$ cat config.mk
export PLATFORM = asap7
export DESIGN_NAME = reg_file_mp
export DESIGN_NICKNAME = d
export VERILOG_FILES = /design/src/rtl/reg_file_mp_pkg.sv /design/src/rtl/rf_read_port.sv /design/src/rtl/reg_file_mp.sv
export SDC_FILE = /design/constraint.sdc
export NUM_CORES = 1
export LEC_CHECK = 0
export ABC_AREA = 1
export BUFFER_PORTS_ARGS = -buffer_cell BUFx4_ASAP7_75t_R
export CAP_MARGIN = 20
export CORE_AREA = 2 2 48.7 53.5
export CORNER = TC
export DETAILED_ROUTE_END_ITERATION = 10
export DIE_AREA = 0 0 50.7 55.5
export SLEW_MARGIN = 20
export SYNTH_ARGS = -nofsm -noshare
export SYNTH_HDL_FRONTEND = slang
export SYNTH_SLANG_ARGS = --single-unit
export TNS_END_PERCENT = 30
$ cat constraint.sdc
# times in ps, capacitances in fF
create_clock -name clk -period 485 [get_ports clk]
set_clock_uncertainty 5 [all_clocks]
set_input_delay 48.5 -clock clk [delete_from_list [all_inputs] [get_ports clk]]
set_output_delay 48.5 -clock clk [all_outputs]
set_load 0.5 [all_outputs]
$ cat src/rtl/reg_file_mp_pkg.sv
// Shared types, default widths and parity helper for the multi-port register file.
package reg_file_mp_pkg;

  localparam int unsigned DATA_W_DEF = 32;
  localparam int unsigned ADDR_W_DEF = 5;
  localparam int unsigned PAR_MAX_W  = 64;

  typedef enum logic {
    CLEAR = 1'b0,
    READY = 1'b1
  } rf_state_t;

  // Even-parity bit over a word zero-extended to PAR_MAX_W (zero padding leaves parity unchanged).
  function automatic logic even_par(input logic [PAR_MAX_W-1:0] v);
    return ^v;
  endfunction

endpackage

$ cat src/rtl/rf_read_port.sv
// One combinational read port: ready gating, zero register, write bypass, optional parity check.
// Parity checking is present when REG_FILE_MP_PARITY_EN is defined.
module rf_read_port
  import reg_file_mp_pkg::*;
#(
  parameter int unsigned DATA_W   = DATA_W_DEF,
  parameter int unsigned ADDR_W   = ADDR_W_DEF,
  parameter int unsigned ZERO_REG = 1,
  parameter int unsigned BYPASS   = 1
) (
  input  logic              ready,
  input  logic [ADDR_W-1:0] raddr,
  input  logic [ADDR_W-1:0] waddr,
  input  logic              wr_fwd,
  input  logic [DATA_W-1:0] wdata,
  input  logic [DATA_W-1:0] rword,
`ifdef REG_FILE_MP_PARITY_EN
  input  logic              rpar,
  output logic              perr,
`endif
  output logic [DATA_W-1:0] rdata
);

  logic is_zero;
  logic is_byp;

  assign is_zero = (ZERO_REG != 0) && (raddr == '0);
  assign is_byp  = (BYPASS != 0) && wr_fwd && (raddr == waddr) && !is_zero;

  always_comb begin
    rdata = '0;
    if (ready && !is_zero) begin
      rdata = is_byp ? wdata : rword;
    end
  end

`ifdef REG_FILE_MP_PARITY_EN
  // Only words actually coming from storage are checked.
  assign perr = ready && !is_zero && !is_byp &&
                (even_par(PAR_MAX_W'(rword)) != rpar);
`endif

endmodule

$ cat src/rtl/reg_file_mp.sv
// Multi-port register file with write bypass, optional zero register and sequential clear engine.
// Define REG_FILE_MP_PARITY_EN to add per-entry parity storage and the parity_err output.
module reg_file_mp
  import reg_file_mp_pkg::*;
#(
  parameter int unsigned DATA_W   = DATA_W_DEF,
  parameter int unsigned ADDR_W   = ADDR_W_DEF,
  parameter int unsigned NUM_RD   = 2,
  parameter int unsigned ZERO_REG = 1,
  parameter int unsigned BYPASS   = 1
) (
  input  logic                     clk,
  input  logic                     rst_n,
  input  logic                     clear_req,
  input  logic                     reg_write,
  input  logic [ADDR_W-1:0]        write_reg,
  input  logic [DATA_W-1:0]        write_data,
  input  logic [NUM_RD*ADDR_W-1:0] read_reg,
  output logic [NUM_RD*DATA_W-1:0] read_data,
`ifdef REG_FILE_MP_PARITY_EN
  output logic [NUM_RD-1:0]        parity_err,
`endif
  output logic                     ready,
  output logic                     wr_drop
);

  localparam int unsigned DEPTH = 2 ** ADDR_W;
  localparam int unsigned CNT_W = ADDR_W + 1;
`ifdef REG_FILE_MP_PARITY_EN
  localparam int unsigned STORE_W = DATA_W + 1;
`else
  localparam int unsigned STORE_W = DATA_W;
`endif

  rf_state_t          state;
  logic [CNT_W-1:0]   clr_cnt;
  logic [STORE_W-1:0] mem [DEPTH];

  logic               wr_fwd;
  logic               wr_ok;
  logic               mem_we;
  logic [ADDR_W-1:0]  mem_addr;
  logic [STORE_W-1:0] mem_wdata;

  // A write is live this cycle only when ready and not displaced by an accepted clear.
  assign wr_fwd = ready && reg_write && !clear_req;
  assign wr_ok  = wr_fwd && !((ZERO_REG != 0) && (write_reg == '0));

  always_ff @(posedge clk) begin
    if (!rst_n) begin
      state   <= CLEAR;
      clr_cnt <= '0;
      ready   <= 1'b0;
      wr_drop <= 1'b0;
    end else begin
      wr_drop <= reg_write && (!ready || clear_req);
      case (state)
        CLEAR: begin
          if (clr_cnt == CNT_W'(DEPTH - 1)) begin
            state   <= READY;
            ready   <= 1'b1;
            clr_cnt <= '0;
          end else begin
            clr_cnt <= clr_cnt + CNT_W'(1);
          end
        end
        READY: begin
          if (clear_req) begin
            state   <= CLEAR;
            clr_cnt <= '0;
            ready   <= 1'b0;
          end
        end
        default: begin
          state <= CLEAR;
          ready <= 1'b0;
        end
      endcase
    end
  end

  // Storage port: the clear engine owns it in CLEAR; reset itself never writes the array.
  always_comb begin
    mem_we    = 1'b0;
    mem_addr  = write_reg;
`ifdef REG_FILE_MP_PARITY_EN
    mem_wdata = {even_par(PAR_MAX_W'(write_data)), write_data};
`else
    mem_wdata = write_data;
`endif
    if (state == CLEAR) begin
      mem_we    = rst_n;
      mem_addr  = clr_cnt[ADDR_W-1:0];
      mem_wdata = '0;
    end else if (wr_ok) begin
      mem_we = 1'b1;
    end
  end

  always_ff @(posedge clk) begin
    if (mem_we) begin
      mem[mem_addr] <= mem_wdata;
    end
  end

  for (genvar k = 0; k < NUM_RD; k++) begin : g_rd
    logic [ADDR_W-1:0]  raddr;
    logic [STORE_W-1:0] rentry;

    assign raddr  = read_reg[k*ADDR_W +: ADDR_W];
    assign rentry = mem[raddr];

    rf_read_port #(
      .DATA_W  (DATA_W),
      .ADDR_W  (ADDR_W),
      .ZERO_REG(ZERO_REG),
      .BYPASS  (BYPASS)
    ) u_port (
      .ready (ready),
      .raddr (raddr),
      .waddr (write_reg),
      .wr_fwd(wr_fwd),
      .wdata (write_data),
      .rword (rentry[DATA_W-1:0]),
`ifdef REG_FILE_MP_PARITY_EN
      .rpar  (rentry[DATA_W]),
      .perr  (parity_err[k]),
`endif
      .rdata (read_data[k*DATA_W +: DATA_W])
    );
  end

endmodule

## Word level (Yosys, flattened, before mapping)

Memories as Yosys holds them, arrays and structs flattened.
Cells that the tools add are included.

| storage, ports and cells | value |
|---|---|
| flip-flop bits (word level) | 9 |
| bits in writable memories | 1024 |
| bits of input ports | 51 |
| word-level logic and storage cells | 51 |
| memories | 1 |

Memory list:

| name | words | bits a word | rd ports | clocked after memory_dff | wr ports | line | RTL |
|---|---|---|---|---|---|---|---|
| mem | 32 | 32 | 2 | 0 | 1 | reg_file_mp.sv:37 | `logic [STORE_W-1:0] mem [DEPTH];` |

| cells by class | value |
|---|---|
| add/subtract/negate cells | 1 |
| equality and inequality tests | 5 |
| muxes and demuxes | 19 |
| bitwise logic cells | 1 |
| reductions and logical operators | 20 |

Operators by type and width:

| cell | count |
|---|---|
| $mux W32 | 5 |
| $logic_not A5 Y1 | 3 |
| $mux W6 | 2 |
| $pmux W6 S2 | 1 |
| $eq A5 B5 Y1 | 2 |
| $logic_and A1 B1 Y1 | 10 |
| $mux W1 | 8 |
| $add A6 B1 Y6 const B | 1 |
| $eq A6 B5 Y1 const B | 1 |
| $logic_not A1 Y1 | 5 |
| $mux W5 | 1 |
| $ne A2 B2 Y1 const B | 2 |
| $pmux W1 S2 | 2 |
| $reduce_and A2 Y1 | 1 |
| $logic_or A1 B1 Y1 | 1 |
| $not A1 Y1 | 1 |

## Depth between registers and ports, before layout

Gate-level depths: netlist of the first run.

| depth | value |
|---|---|
| word-level depth | 7 |
| depth in mapped cells | 12 |
| gate-level depth less buffers | 8 |

## By module

Synthesis of the first run repeated with hierarchy kept, for this count alone.

| second synthesis, totals | value |
|---|---|
| cell total of the unflattened synthesis | 10462 |
| area, all modules | 1250.002 sq um |

By module, submodules not included:

| module | times used | cells each | area an instance (sq um) | sequential area each (sq um) |
|---|---|---|---|---|
| reg_file_mp | 1 | 10178 | 1210.548 | 301.223 |
| rf_read_port | 2 | 142 | 19.727 | 0.000 |

## Worst setup path before layout of the first run

OpenSTA, ideal clock, no wires.

| path | value |
|---|---|
| kind | input -> output |
| start | in read_reg[2] |
| end | out read_data[28] |
| arrival | 277.7 ps |
| path slack | 153.8 ps |
| cell stages on the path | 10 |
| buffers on the path | 3 |
| cell sequence | BUFx2 > INVx3 > NAND2x2 > OR3x1 > NAND2x1 > NOR2x1 > BUFx3 > BUFx4f > AO21x1 > AOI21x1 |

| on the way | value |
|---|---|
| cells in the longest elaborated chain, start to end | 5 |

Ends and longest elaborated chain:

| element | line | RTL |
|---|---|---|
| start, declared | reg_file_mp.sv:18 | `input logic [NUM_RD*ADDR_W-1:0] read_reg,` |
| branches (longest 4 deep; another with $mem_v2 Z32 W32) | -- |  |
| $mux W32 (*) | rf_read_port.sv:32 | `if (ready && !is_zero) begin` |
| end, declared | reg_file_mp.sv:19 | `output logic [NUM_RD*DATA_W-1:0] read_data,` |

Mark *: on every way between the ends.

## Worst setup path in the final report of the first run

| path | value |
|---|---|
| start | in read_reg[0] |
| end | out read_data[22] |

Same word-level chain as after synthesis.

==> flow_metrics.py, run 1 <==
metrics = {
    "clock_tree": {
        "cts.clk_slew.worst_paths_ps": 19,
        "clock_tree.buffer_depth": 3,
        "cts_buffers": 60,
        "clk_latency_ps": 101,
        "cts_sinks": 1033,
        "cts_tree": "built",
        "root_buffer": "BUFx16f",
        "h-tree-depth": 2,
    },
    "sta": {
        "hold_violations": 0,
        "worst_slack_ps": 8.781,
        "fin_crit_ps": 476.2,
        "slew_headroom_pct": 15.59,
        "rsz0062_at_grt": "false",
        "min_period_over_period_pct": 98.19,
        "fmax_mhz": 2100,
        "tns_ps": 0,
        "hold_ws_ps": 17.92,
        "worstMarginPinSlew_ps": 270.1,
        "setup_viol": 0,
        "slew_violations": 0,
    },
    "place": {
        "io_buffers": 116,
        "place_ws_ps": 40.38,
        "place_area_um2": 1000,
        "place.gp.congestion": 0.5880,
        "dpl.hpwl_um": 19660,
    },
    "worst_hold_path": {
        "hold_path_depth": 3,
        "holdPathEnd": "mem[10][3]",
        "min-delay-start": "write_data[3]",
        "hp-class": "in2reg",
    },
    "routing": {
        "drc": 0,
        "drtPass1Iterations": 5,
        "ant_nets": 0,
        "viasPerCell": 9.017,
        "post_drt_wl_per_cell_um": 3.704,
        "drt-initial-drc-count": 1193,
        "vias": 78030,
        "routed_wl_um": 32050,
    },
    "setup_path": {
        "cp-start-kind": "primary input",
        "path_max_fanout": 82,
        "r2r-end": "mem[31][14]",
        "r2r_cells": 8,
        "reg2reg_from": "state",
        "slowest_stage": "OA21x2",
        "critPathBufInv": 3,
        "crit_family": "compound AO/OA/AOI/OAI gates",
        "crit_path_start": "read_reg[0]",
        "crit_type": "in2out",
        "crit_required_ps": 432,
        "critPathArrivalTime_ps": 423,
        "rrSetupSlack_ps": 23,
        "cp-end-kind": "primary output",
        "crit_path_cell_trace": "BUFx12 -> BUFx10 -> OA21x2 -> AO21x1 -> NOR2x1 -> OAI21x1 -> NAND2x1 -> AOI21x1 -> BUFx4",
        "slowest_delay_ps": 63,
    },
    "logic_synthesis": {
        "synthCells": 8424,
        "yosysUniqueCellTypes": 32,
        "async_flop_share_pct": 0,
        "syn-num-nets": 8475,
        "synth_common_cells": "NAND2x1 (1591), OAI21x1 (1412), AOI21x1 (1166)",
        "yosys.area.top_type": "DFFHQNx1",
        "ys_seq_area_share_pct": 30.13,
        "yosysWarnings": 1,
        "ys.flop_type": "DFFHQNx1",
        "synth_top_area_share_pct": 30.13,
        "syn_area_um2": 999.7,
        "synth_most_common_cell": "NAND2x1",
        "ys_seq_elements": 1033,
        "avgSynthCellArea_um2": 0.1187,
        "synth.area.top_cells": "DFFHQNx1 (30%), OAI21x1 (16%), NAND2x1 (14%)",
    },
    "floorplan": {
        "start_util_pct": 41.82,
        "die_w_um": 50.70,
        "core_region_area_mm2": 0.002391,
        "die_area_mm2": 0.002814,
        "rows": 190,
        "fp.dieH_um": 55.50,
        "io_pins": 117,
    },
    "global_route": {
        "grt_max_degree": 83,
        "first_global_vias": 66310,
        "grt-ovfl-total": 0,
        "track_usage_pct": 13.23,
        "grt_pass1_wl_um": 44710,
    },
    "final_layout": {
        "drive_above_1_share_pct": 12.74,
        "final_nets": 8182,
        "antenna_cells": 0,
        "final_cell_area_mm2": 0.001034,
        "syn_to_final_growth_pct": 3.445,
        "fin_util_pct": 43.26,
    },
    "pwr": {
        "ir_worst_vdd_v": 0.004275,
        "cellPowerDensity_mw_per_mm2": 6443,
        "p_leak_nw": 933.4,
    },
    "flow_run": {
        "cap_violations": 0,
    },
    "run_status": {
        "outcome": "completed",
    },
}
[timing repair]
item                       4_1_cts  5_1_grt
resized for setup                0        3
pin swaps                        0        1
setup buffers                    2        0
setup endpoints to repair       40        5
hold endpoints to repair        25        0
gates cloned                     0        0
hold buffers                    13        0
[metal layers]
layer / GRT usage [%] / vias to the layer above / routed length [um]
M3: 27.18 / 5889 / 15570
M7: 0 / - / 1
M4: 3.673 / 502 / 4346
M6: 0.1553 / 2 / 49
M2: 31.22 / 44430 / 11390
M5: 1.903 / 16 / 701
M1: - / 27200 / -
[worst max path at each step]
stage | to | slack (ps) | cells past startpoint
6_report | read_data[22] | 9 | 9
5_1_grt | read_data[54] | 3 | 8
4_1_cts | read_data[54] | 9 | 8
3_5_place_dp | mem[31][28] | 40 | 8
3_3_place_gp | read_data[31] | 37 | 11
2_1_floorplan | read_data[28] | 154 | 10
[cell families after synthesis]
logic type	count (synthesis)	share of synthesized area (%)
buffers and inverters	1414	9.150
XOR/XNOR	8	0.1283
AND/OR/NAND/NOR	2116	18.82
AO/OA/AOI/OAI	3853	41.77
flip-flops	1033	30.13
[cells in the final DEF (no fill, tap or decap), types with 2 or more instances in the layout]
master and instances:
INVx6 2, AND3x1 10, BUFx2 17, INVx1 588, BUFx3 190, AOI21x1 1166, DFFHQNx1 1033, BUFx24 61
BUFx6f 110, OAI21x1 1412, OA211x2 5, AO21x2 2, AO21x1 921, INVx4 2, BUFx16f 5, NOR2x1 407
OA21x2 345, INVx3 17, AND2x2 49, BUFx12 4, OR3x1 4, INVx2 6, NAND2x2 50, INVx8 2
INVx5 5, XNOR2x2 2, NAND2x1 1591, BUFx4 110, BUFx4f 9, BUFx10 37, XOR2x2 6, BUFx5 2
[sequential cells by signal, summed over array words and instances, names as in the netlist]
signal,count
ready,1
wr_drop,1
state,1
mem,1024
clr_cnt,6
[through the flow]
step | power, mW | instances
floorplan | 4.048 | 8424
global placement | 4.295 | 8530
finish | 6.663 | 8654
detailed placement | 4.304 | 8530
global route | 6.781 | 8654
CTS | 6.648 | 8654
[tightest hold or removal path: cells and delay by family]
kind | cells | cell delay [ps]
AO/OA/AOI/OAI | 1 | 17
AND/OR/NAND/NOR | 1 | 48
buffers and inverters | 1 | 23
[where the power goes]
part | switching (mW) | leakage [nW] | internal, mW
logic | 0.937 | 658 | 0.457
registers | 0.121 | 224 | 2.73
clock network | 0.979 | 51.7 | 1.44
total | 2.04 | 933 | 4.62
[area by class of cell]
type,count,area (um2)
multi-input combinational,5977,607.0
clock buffer,90,31.17
timing repair buffer,455,52.01
sequential,1033,301.2
clock inverter,19,1.779
inverter,604,27.06
tap,476,13.88
fill,11710,1357
Power figures use the tool's default switching activity.
==> run 2: changes to the inputs <==
--- a/config.mk
+++ b/config.mk
@@ -12,6 +12,7 @@
 export CORNER = TC
 export DETAILED_ROUTE_END_ITERATION = 10
 export DIE_AREA = 0 0 50.7 55.5
+export REMOVE_ABC_BUFFERS = 1
 export SLEW_MARGIN = 20
 export SYNTH_ARGS = -nofsm -noshare
 export SYNTH_HDL_FRONTEND = slang
==> run 2 against run 1 <==
Against the previous run: the run now ends with slew limit, setup timing unresolved; cell area about the same; first-iteration DRC count decreased by 1.4%; largest power group unchanged; utilization about the same; critical endpoint is now read_data[58]; flip-flop and latch count unchanged; critical path type unchanged; clock-buffer cell count increased by 7.
==> flow_metrics.py, run 2 (synthesis gave the netlist of run 1 again) <==
metrics = {
    "run_status": {
        "outcome": "finished, violations left",
        "violations": "slew limit, setup timing",
    },
    "sta": {
        "hold_violations": 0,
        "tns_ps": -1.280,
        "hold_ws_ps": 18.52,
        "fin_crit_ps": 486.3,
        "worstMarginPinSlew_ps": 341.1,
        "slew_headroom_pct": -6.590,
        "worst_slack_ps": -1.280,
        "slew_violations": 25,
        "fmax_mhz": 2056,
        "rsz0062_at_grt": "true",
        "min_period_over_period_pct": 100.3,
        "setup_viol": 1,
    },
    "global_route": {
        "grt-ovfl-total": 0,
        "grt_max_degree": 98,
        "first_global_vias": 66310,
        "track_usage_pct": 13.22,
        "grt_pass1_wl_um": 44690,
    },
    "routing": {
        "drc": 0,
        "drtPass1Iterations": 5,
        "routed_wl_um": 32030,
        "ant_nets": 0,
        "post_drt_wl_per_cell_um": 3.708,
        "drt-initial-drc-count": 1176,
        "vias": 78280,
        "viasPerCell": 9.061,
    },
    "final_layout": {
        "antenna_cells": 0,
        "final_nets": 8165,
        "drive_above_1_share_pct": 12.62,
        "final_cell_area_mm2": 0.001034,
        "largest_reg_flops": 1024,
        "nFillCells": 11830,
        "final_cell_mix": "NAND2x1 (1590), OAI21x1 (1412), AOI21x1 (1166)",
        "largestRegisters": "mem (1024), clr_cnt (6)",
        "largest-register": "mem",
        "fin_util_pct": 43.26,
        "multi_input_area_um2": 607.1,
        "regArea_um2": 301.2,
        "syn_to_final_growth_pct": 3.458,
        "final_common_cell": "NAND2x1",
    },
    "setup_path": {
        "path_max_fanout": 50,
        "crit_required_ps": 432,
        "slowest_delay_ps": 61,
        "crit_family": "buffers and inverters",
        "cp-end-kind": "primary output",
        "critPathArrivalTime_ps": 433,
        "crit_type": "in2out",
        "crit_path_cell_trace": "BUFx12 -> INVx4 -> BUFx4 -> OA21x2 -> OA21x2 -> NOR2x1 -> NOR2x1 -> OAI21x1 -> AOI21x1 -> BUFx4",
        "cp-start-kind": "primary input",
        "slowest_stage": "BUFx4",
        "critPathBufInv": 4,
    },
    "place": {
        "dpl.hpwl_um": 18940,
        "place_area_um2": 997.8,
        "io_buffers": 116,
        "place.gp.congestion": 0.5766,
    },
    "floorplan": {
        "die_area_mm2": 0.002814,
        "io_pins": 117,
        "rows": 190,
        "fp.dieH_um": 55.50,
        "start_util_pct": 41.82,
        "core_region_area_mm2": 0.002391,
        "die_w_um": 50.70,
    },
    "clock_tree": {
        "cts_sinks": 1033,
        "cts.clk_slew.worst_paths_ps": 17,
        "cts_tree": "built",
        "h-tree-depth": 2,
        "clock_tree.buffer_depth": 3,
        "clk_latency_ps": 103,
        "root_buffer": "BUFx16f",
        "cts_buffers": 58,
    },
    "pwr": {
        "cellPowerDensity_mw_per_mm2": 6514,
        "comb_power_share_pct": 20.6,
        "swShare_pct": 30.12,
        "p_sw_mw": 2.029,
        "p_seq_share_pct": 42.2,
        "clkPwrFrac_pct": 37.2,
        "ir_worst_vdd_v": 0.003877,
        "power.internal_mw": 4.707,
        "p_leak_nw": 933.6,
    },
    "flow_run": {
        "cap_violations": 0,
    },
    "worst_hold_path": {
        "hp-class": "in2reg",
    },
}
==> run 2: per-stage QoR <==
stage	cells	setup slack, ps	power [mW]
3_3_place_gp	8516	29.19	4.287
4_1_cts	8637	0.7060	6.723
6_report	8639	-1.280	6.737
2_1_floorplan	7614	-760.5	3.927
3_5_place_dp	8516	27.73	4.295
5_1_grt	8639	-0.7901	6.854
==> run 2: path summary, 6_finish.rpt <==
check,slack [ps],cells after the start,start,endpoint
worst max register to register,12,9,ready,mem[28][29]
worst max-delay path,-1,10,read_reg[6],read_data[58]
worst min-delay path,19,4,rst_n,state
worst min register to register,52,1,mem[0][16],mem[0][16]
==> run 2: worst register-to-register path: stages, from the launching register on <==
cell	delay [ps]
DFFHQNx1	59
OR3x2	49
BUFx3	28
NOR2x1	11
NAND2x1	22
AOI21x1	63
NAND2x2	58
BUFx10	50
NAND2x1	95
OAI21x1	16
==> run 2: what timing repair did <==
item / 4_1_cts / 5_1_grt
hold endpoints to repair: 26 / 0
pin swaps: 0 / 2
setup buffers: 0 / 1
endpoints found under the setup margin: 42 / 19
hold buffers: 12 / 0
gates cloned: 0 / 0
resized for setup: 8 / 6
==> run 2: power groups by stage <==
stage	Combinational (mW)	Sequential (mW)	Clock, mW
final	1.39	2.84	2.50
after global routing	1.43	2.85	2.58
after CTS	1.37	2.85	2.51
after detailed placement	1.36	2.93	0
after global placement	1.36	2.93	0
after floorplan	1.01	2.92	0
==> run 2: cell type report <==
cell class	count	area share [%]
Inverter	604	2.621
Multi-Input combinational cell	5977	58.70
Tap cell	476	1.342
Clock buffer	97	3.187
Sequential cell	1033	29.12
Timing Repair Buffer	440	4.856
Clock inverter	12	0.1663
==> run 2: layer usage <==
metal | global-route usage (%) | routed length, um | share of wire [%]
M7 | 0 | 0 | 0
M6 | 0 | 7 | 0.022
M5 | 1.790 | 676 | 2.1
M4 | 2.727 | 3862 | 12
M3 | 28.42 | 16190 | 51
M2 | 30.71 | 11300 | 35
==> run 3: changes to the inputs <==
--- a/config.mk
+++ b/config.mk
@@ -8,13 +8,16 @@
 export ABC_AREA = 1
 export BUFFER_PORTS_ARGS = -buffer_cell BUFx4_ASAP7_75t_R
 export CAP_MARGIN = 20
-export CORE_AREA = 2 2 48.7 53.5
+export CORE_AREA = 2 2 54.2 59.6
 export CORNER = TC
 export DETAILED_ROUTE_END_ITERATION = 10
-export DIE_AREA = 0 0 50.7 55.5
+export DIE_AREA = 0 0 56.2 61.6
+export GPL_TIMING_DRIVEN = 0
 export REMOVE_ABC_BUFFERS = 1
 export SLEW_MARGIN = 20
 export SYNTH_ARGS = -nofsm -noshare
 export SYNTH_HDL_FRONTEND = slang
+export SYNTH_HIERARCHICAL = 1
+export SYNTH_MINIMUM_KEEP_SIZE = 0
 export SYNTH_SLANG_ARGS = --single-unit
 export TNS_END_PERCENT = 30
==> run 3 against run 2 <==
Against the previous run: the flow finishes with violations (setup timing); setup slack worse by 12 ps; area after synthesis up 25%; sequential power down 11%; non-clock buffer count up 663; sequential share of layout area down 8.3 points; cell area up 40%; fmax down 2.3%; clock-buffer cell count up 13; register-to-register slack worse by 17 ps; clock power up 4%; final cell count up 31%; global-route usage about the same.
==> flow_metrics.py, run 3 <==
metrics = {
    "setup_path": {
        "r2r-end": "mem[12][5]",
        "reg2reg_from": "state",
        "crit_family": "buffers and inverters",
        "crit_end": "read_data[12]",
        "crit_required_ps": 432,
        "slowest_stage": "NAND2x1",
        "crit_path_start": "read_reg[0]",
        "cp-end-kind": "primary output",
        "crit_path_cell_trace": "BUFx16f -> BUFx24 -> BUFx24 -> NAND2x1 -> AOI21x1 -> OAI21x1 -> AOI21x1 -> OAI21x1 -> NAND2x1 -> OAI21x1 -> AOI21x1 -> BUFx4",
        "critPathBufInv": 4,
        "slowest_delay_ps": 55,
        "cp.depth": 12,
        "path_max_fanout": 55,
        "crit_type": "in2out",
        "rrSetupSlack_ps": -5,
        "r2r_cells": 18,
        "cp-start-kind": "primary input",
        "critPathArrivalTime_ps": 444,
    },
    "final_layout": {
        "largest-register": "mem",
        "final_common_cell": "NAND2x1",
        "syn_to_final_growth_pct": 15.50,
        "antenna_cells": 0,
        "final_nets": 10680,
        "final_cell_area_mm2": 0.001444,
        "drive_above_1_share_pct": 14.01,
        "largest_reg_flops": 1024,
        "final_cell_mix": "NAND2x1 (2786), OAI21x1 (1808), AOI21x1 (1222)",
        "largestRegisters": "mem (1024), clr_cnt (6)",
    },
    "clock_tree": {
        "cts.clk_slew.worst_paths_ps": 16,
        "root_buffer": "BUFx16f",
        "clock_tree.buffer_depth": 3,
        "cts_buffers": 67,
        "cts_tree": "built",
        "cts_sinks": 1033,
        "clk_latency_ps": 96,
        "h-tree-depth": 3,
    },
    "run_status": {
        "outcome": "finished, violations left",
        "violations": "setup timing",
    },
    "sta": {
        "hold_violations": 0,
        "fmax_mhz": 2009,
        "rsz0062_at_grt": "true",
        "min_period_over_period_pct": 102.6,
        "setup_viol": 20,
        "slew_violations": 0,
        "fin_crit_ps": 497.8,
        "worst_slack_ps": -12.83,
        "slew_headroom_pct": 5.616,
        "worstMarginPinSlew_ps": 302.0,
        "tns_ps": -54.10,
    },
    "logic_synthesis": {
        "avgSynthCellArea_um2": 0.1195,
        "yosys.area.top_type": "DFFHQNx1",
        "synth.area.top_cells": "DFFHQNx1 (24%), NAND2x1 (20%), OAI21x1 (17%)",
        "ys_seq_area_share_pct": 24.10,
        "syn_area_mm2": 0.001250,
        "ys.flop_type": "DFFHQNx1",
        "yosysWarnings": 34,
        "synth_most_common_cell": "NAND2x1",
        "ys_seq_elements": 1033,
        "async_flop_share_pct": 0,
        "yosysUniqueCellTypes": 35,
        "synth_top_area_share_pct": 24.10,
        "synthCells": 10460,
        "synth_common_cells": "NAND2x1 (2858), OAI21x1 (1808), AOI21x1 (1222)",
    },
    "pwr": {
        "p_total_mw": 6.290,
        "clkPwrFrac_pct": 41.1,
        "cellPowerDensity_mw_per_mm2": 4357,
        "power.internal_mw": 4.537,
        "p_leak_nw": 1498,
        "p_seq_share_pct": 40.4,
        "swShare_pct": 27.85,
        "comb_power_share_pct": 18.5,
        "p_sw_mw": 1.752,
        "ir_worst_vdd_v": 0.003090,
    },
    "global_route": {
        "grt-ovfl-total": 0,
        "gr-usage-m2_pct": 30.34,
        "grt_max_degree": 65,
        "grt_util_m3_pct": 28.09,
        "grt_busiest_layer": "M2",
        "grtUsagem4_pct": 3.127,
        "first_global_vias": 82650,
        "track_usage_pct": 13.20,
        "grt_pass1_wl_um": 55370,
    },
    "place": {
        "dpl.hpwl_um": 24130,
        "place_area_mm2": 0.001330,
        "io_buffers": 116,
        "place.gp.congestion": 0.5318,
    },
    "routing": {
        "drc": 0,
        "post_drt_wl_per_cell_um": 3.618,
        "routed_wl_um": 40920,
        "vias": 97980,
        "viasPerCell": 8.664,
        "drt-initial-drc-count": 1344,
        "drtPass1Iterations": 7,
        "ant_nets": 0,
    },
    "floorplan": {
        "start_util_pct": 41.91,
        "die_w_um": 56.20,
        "io_pins": 117,
        "die_area_mm2": 0.003462,
        "rows": 212,
        "core_region_area_mm2": 0.002983,
        "fp.dieH_um": 61.60,
    },
    "worst_hold_path": {
        "hp-class": "in2reg",
        "hold_path_depth": 4,
    },
    "flow_run": {
        "cap_violations": 0,
    },
}
-- run 3: changes by cell type after synthesis, moves of 42 or more --
| cell | before | now |
|---|---|---|
| NAND2x1 | 1591 | 2858 |
| NAND3x1 | 0 | 1059 |
| AO21x1 | 921 | 29 |
| INVx1 | 595 | 1069 |
| OAI21x1 | 1412 | 1808 |
| OA21x2 | 345 | 3 |
| NOR2x1 | 407 | 182 |
| BUFx3 | 126 | 237 |
| AOI21x1 | 1166 | 1222 |
| AND2x2 | 49 | 100 |
| BUFx4f | 12 | 54 |
-- run 3: per-layer routing --
| metal | part of all wire [%] | wire, um |
|---|---|---|
| M2 | 34 | 13950 |
| M3 | 50 | 20610 |
| M4 | 13 | 5306 |
| M5 | 2.5 | 1005 |
| M6 | 0.071 | 29 |
| M7 | 0.029 | 12 |
-- run 3: worst min path at each step --
stage | startpoint | to | slack, ps
2_1_floorplan | rst_n | clr_cnt[2] | 46
3_3_place_gp | clr_cnt[5] | clr_cnt[5] | 49
3_5_place_dp | mem[0][21] | mem[0][21] | 49
4_1_cts | rst_n | state | 3
5_1_grt | write_data[13] | mem[20][13] | 6
6_report | write_data[13] | mem[20][13] | 14
-- run 3: power by group through the flow --
stage                     clock network (mW)  logic [mW]  registers [mW]
after floorplan                            0       0.427            2.62
after global placement                     0       0.783            2.62
after detailed placement                   0       0.957            2.62
after CTS                               2.58        1.07            2.54
after global routing                    2.65        1.18            2.54
final                                   2.59        1.16            2.54
-- run 3: cell families after synthesis --
kind of cell    after synthesis  synth area share (%)
buf+inv                    2096                 11.00
simple gates               4232                 35.88
xor+xnor                     12                0.1563
compound gates             3089                 28.87
flops                      1033                 24.10
-- run 3: layout make-up --
cell class	count	area, um2
clock inverter	5	0.4666
timing repair inverter	9	1.021
sequential	1033	301.2
fill	13760	1539
tap	638	18.60
timing repair buffer	1103	216.2
clock buffer	110	34.69
multi-input combinational	7333	818.8
inverter	1078	52.79
-- run 3: per-stage QoR --
step | worst slack (ps) | cells | hold WS [ps] | util, %
after floorplan | -3326 | 9444 | 46.27 | -
after global placement | -6915 | 10200 | 49.42 | 39.91
after detailed placement | -239.6 | 10790 | 48.91 | 44.60
after CTS | -3.639 | 11110 | 2.627 | 47.32
after global routing | -10.61 | 11310 | 5.542 | 48.40
final | -12.83 | 11310 | 14.34 | 48.40
-- run 3: worst reg2reg max path: cells and delay by family (launching register included) --
kind / cells / stage delay [ps]
flops: 1 / 69
buf+inv: 12 / 305
simple gates: 4 / 63
compound gates: 2 / 34
-- run 3: timing repair --
action / 4_1_cts / 5_1_grt
setup endpoints to repair: 1076 / 569
resized for setup: 249 / 154
pin swaps: 120 / 114
hold endpoints to repair: 9 / 0
hold buffers: 7 / 0
setup buffers: 110 / 174
gates cloned: 97 / 46
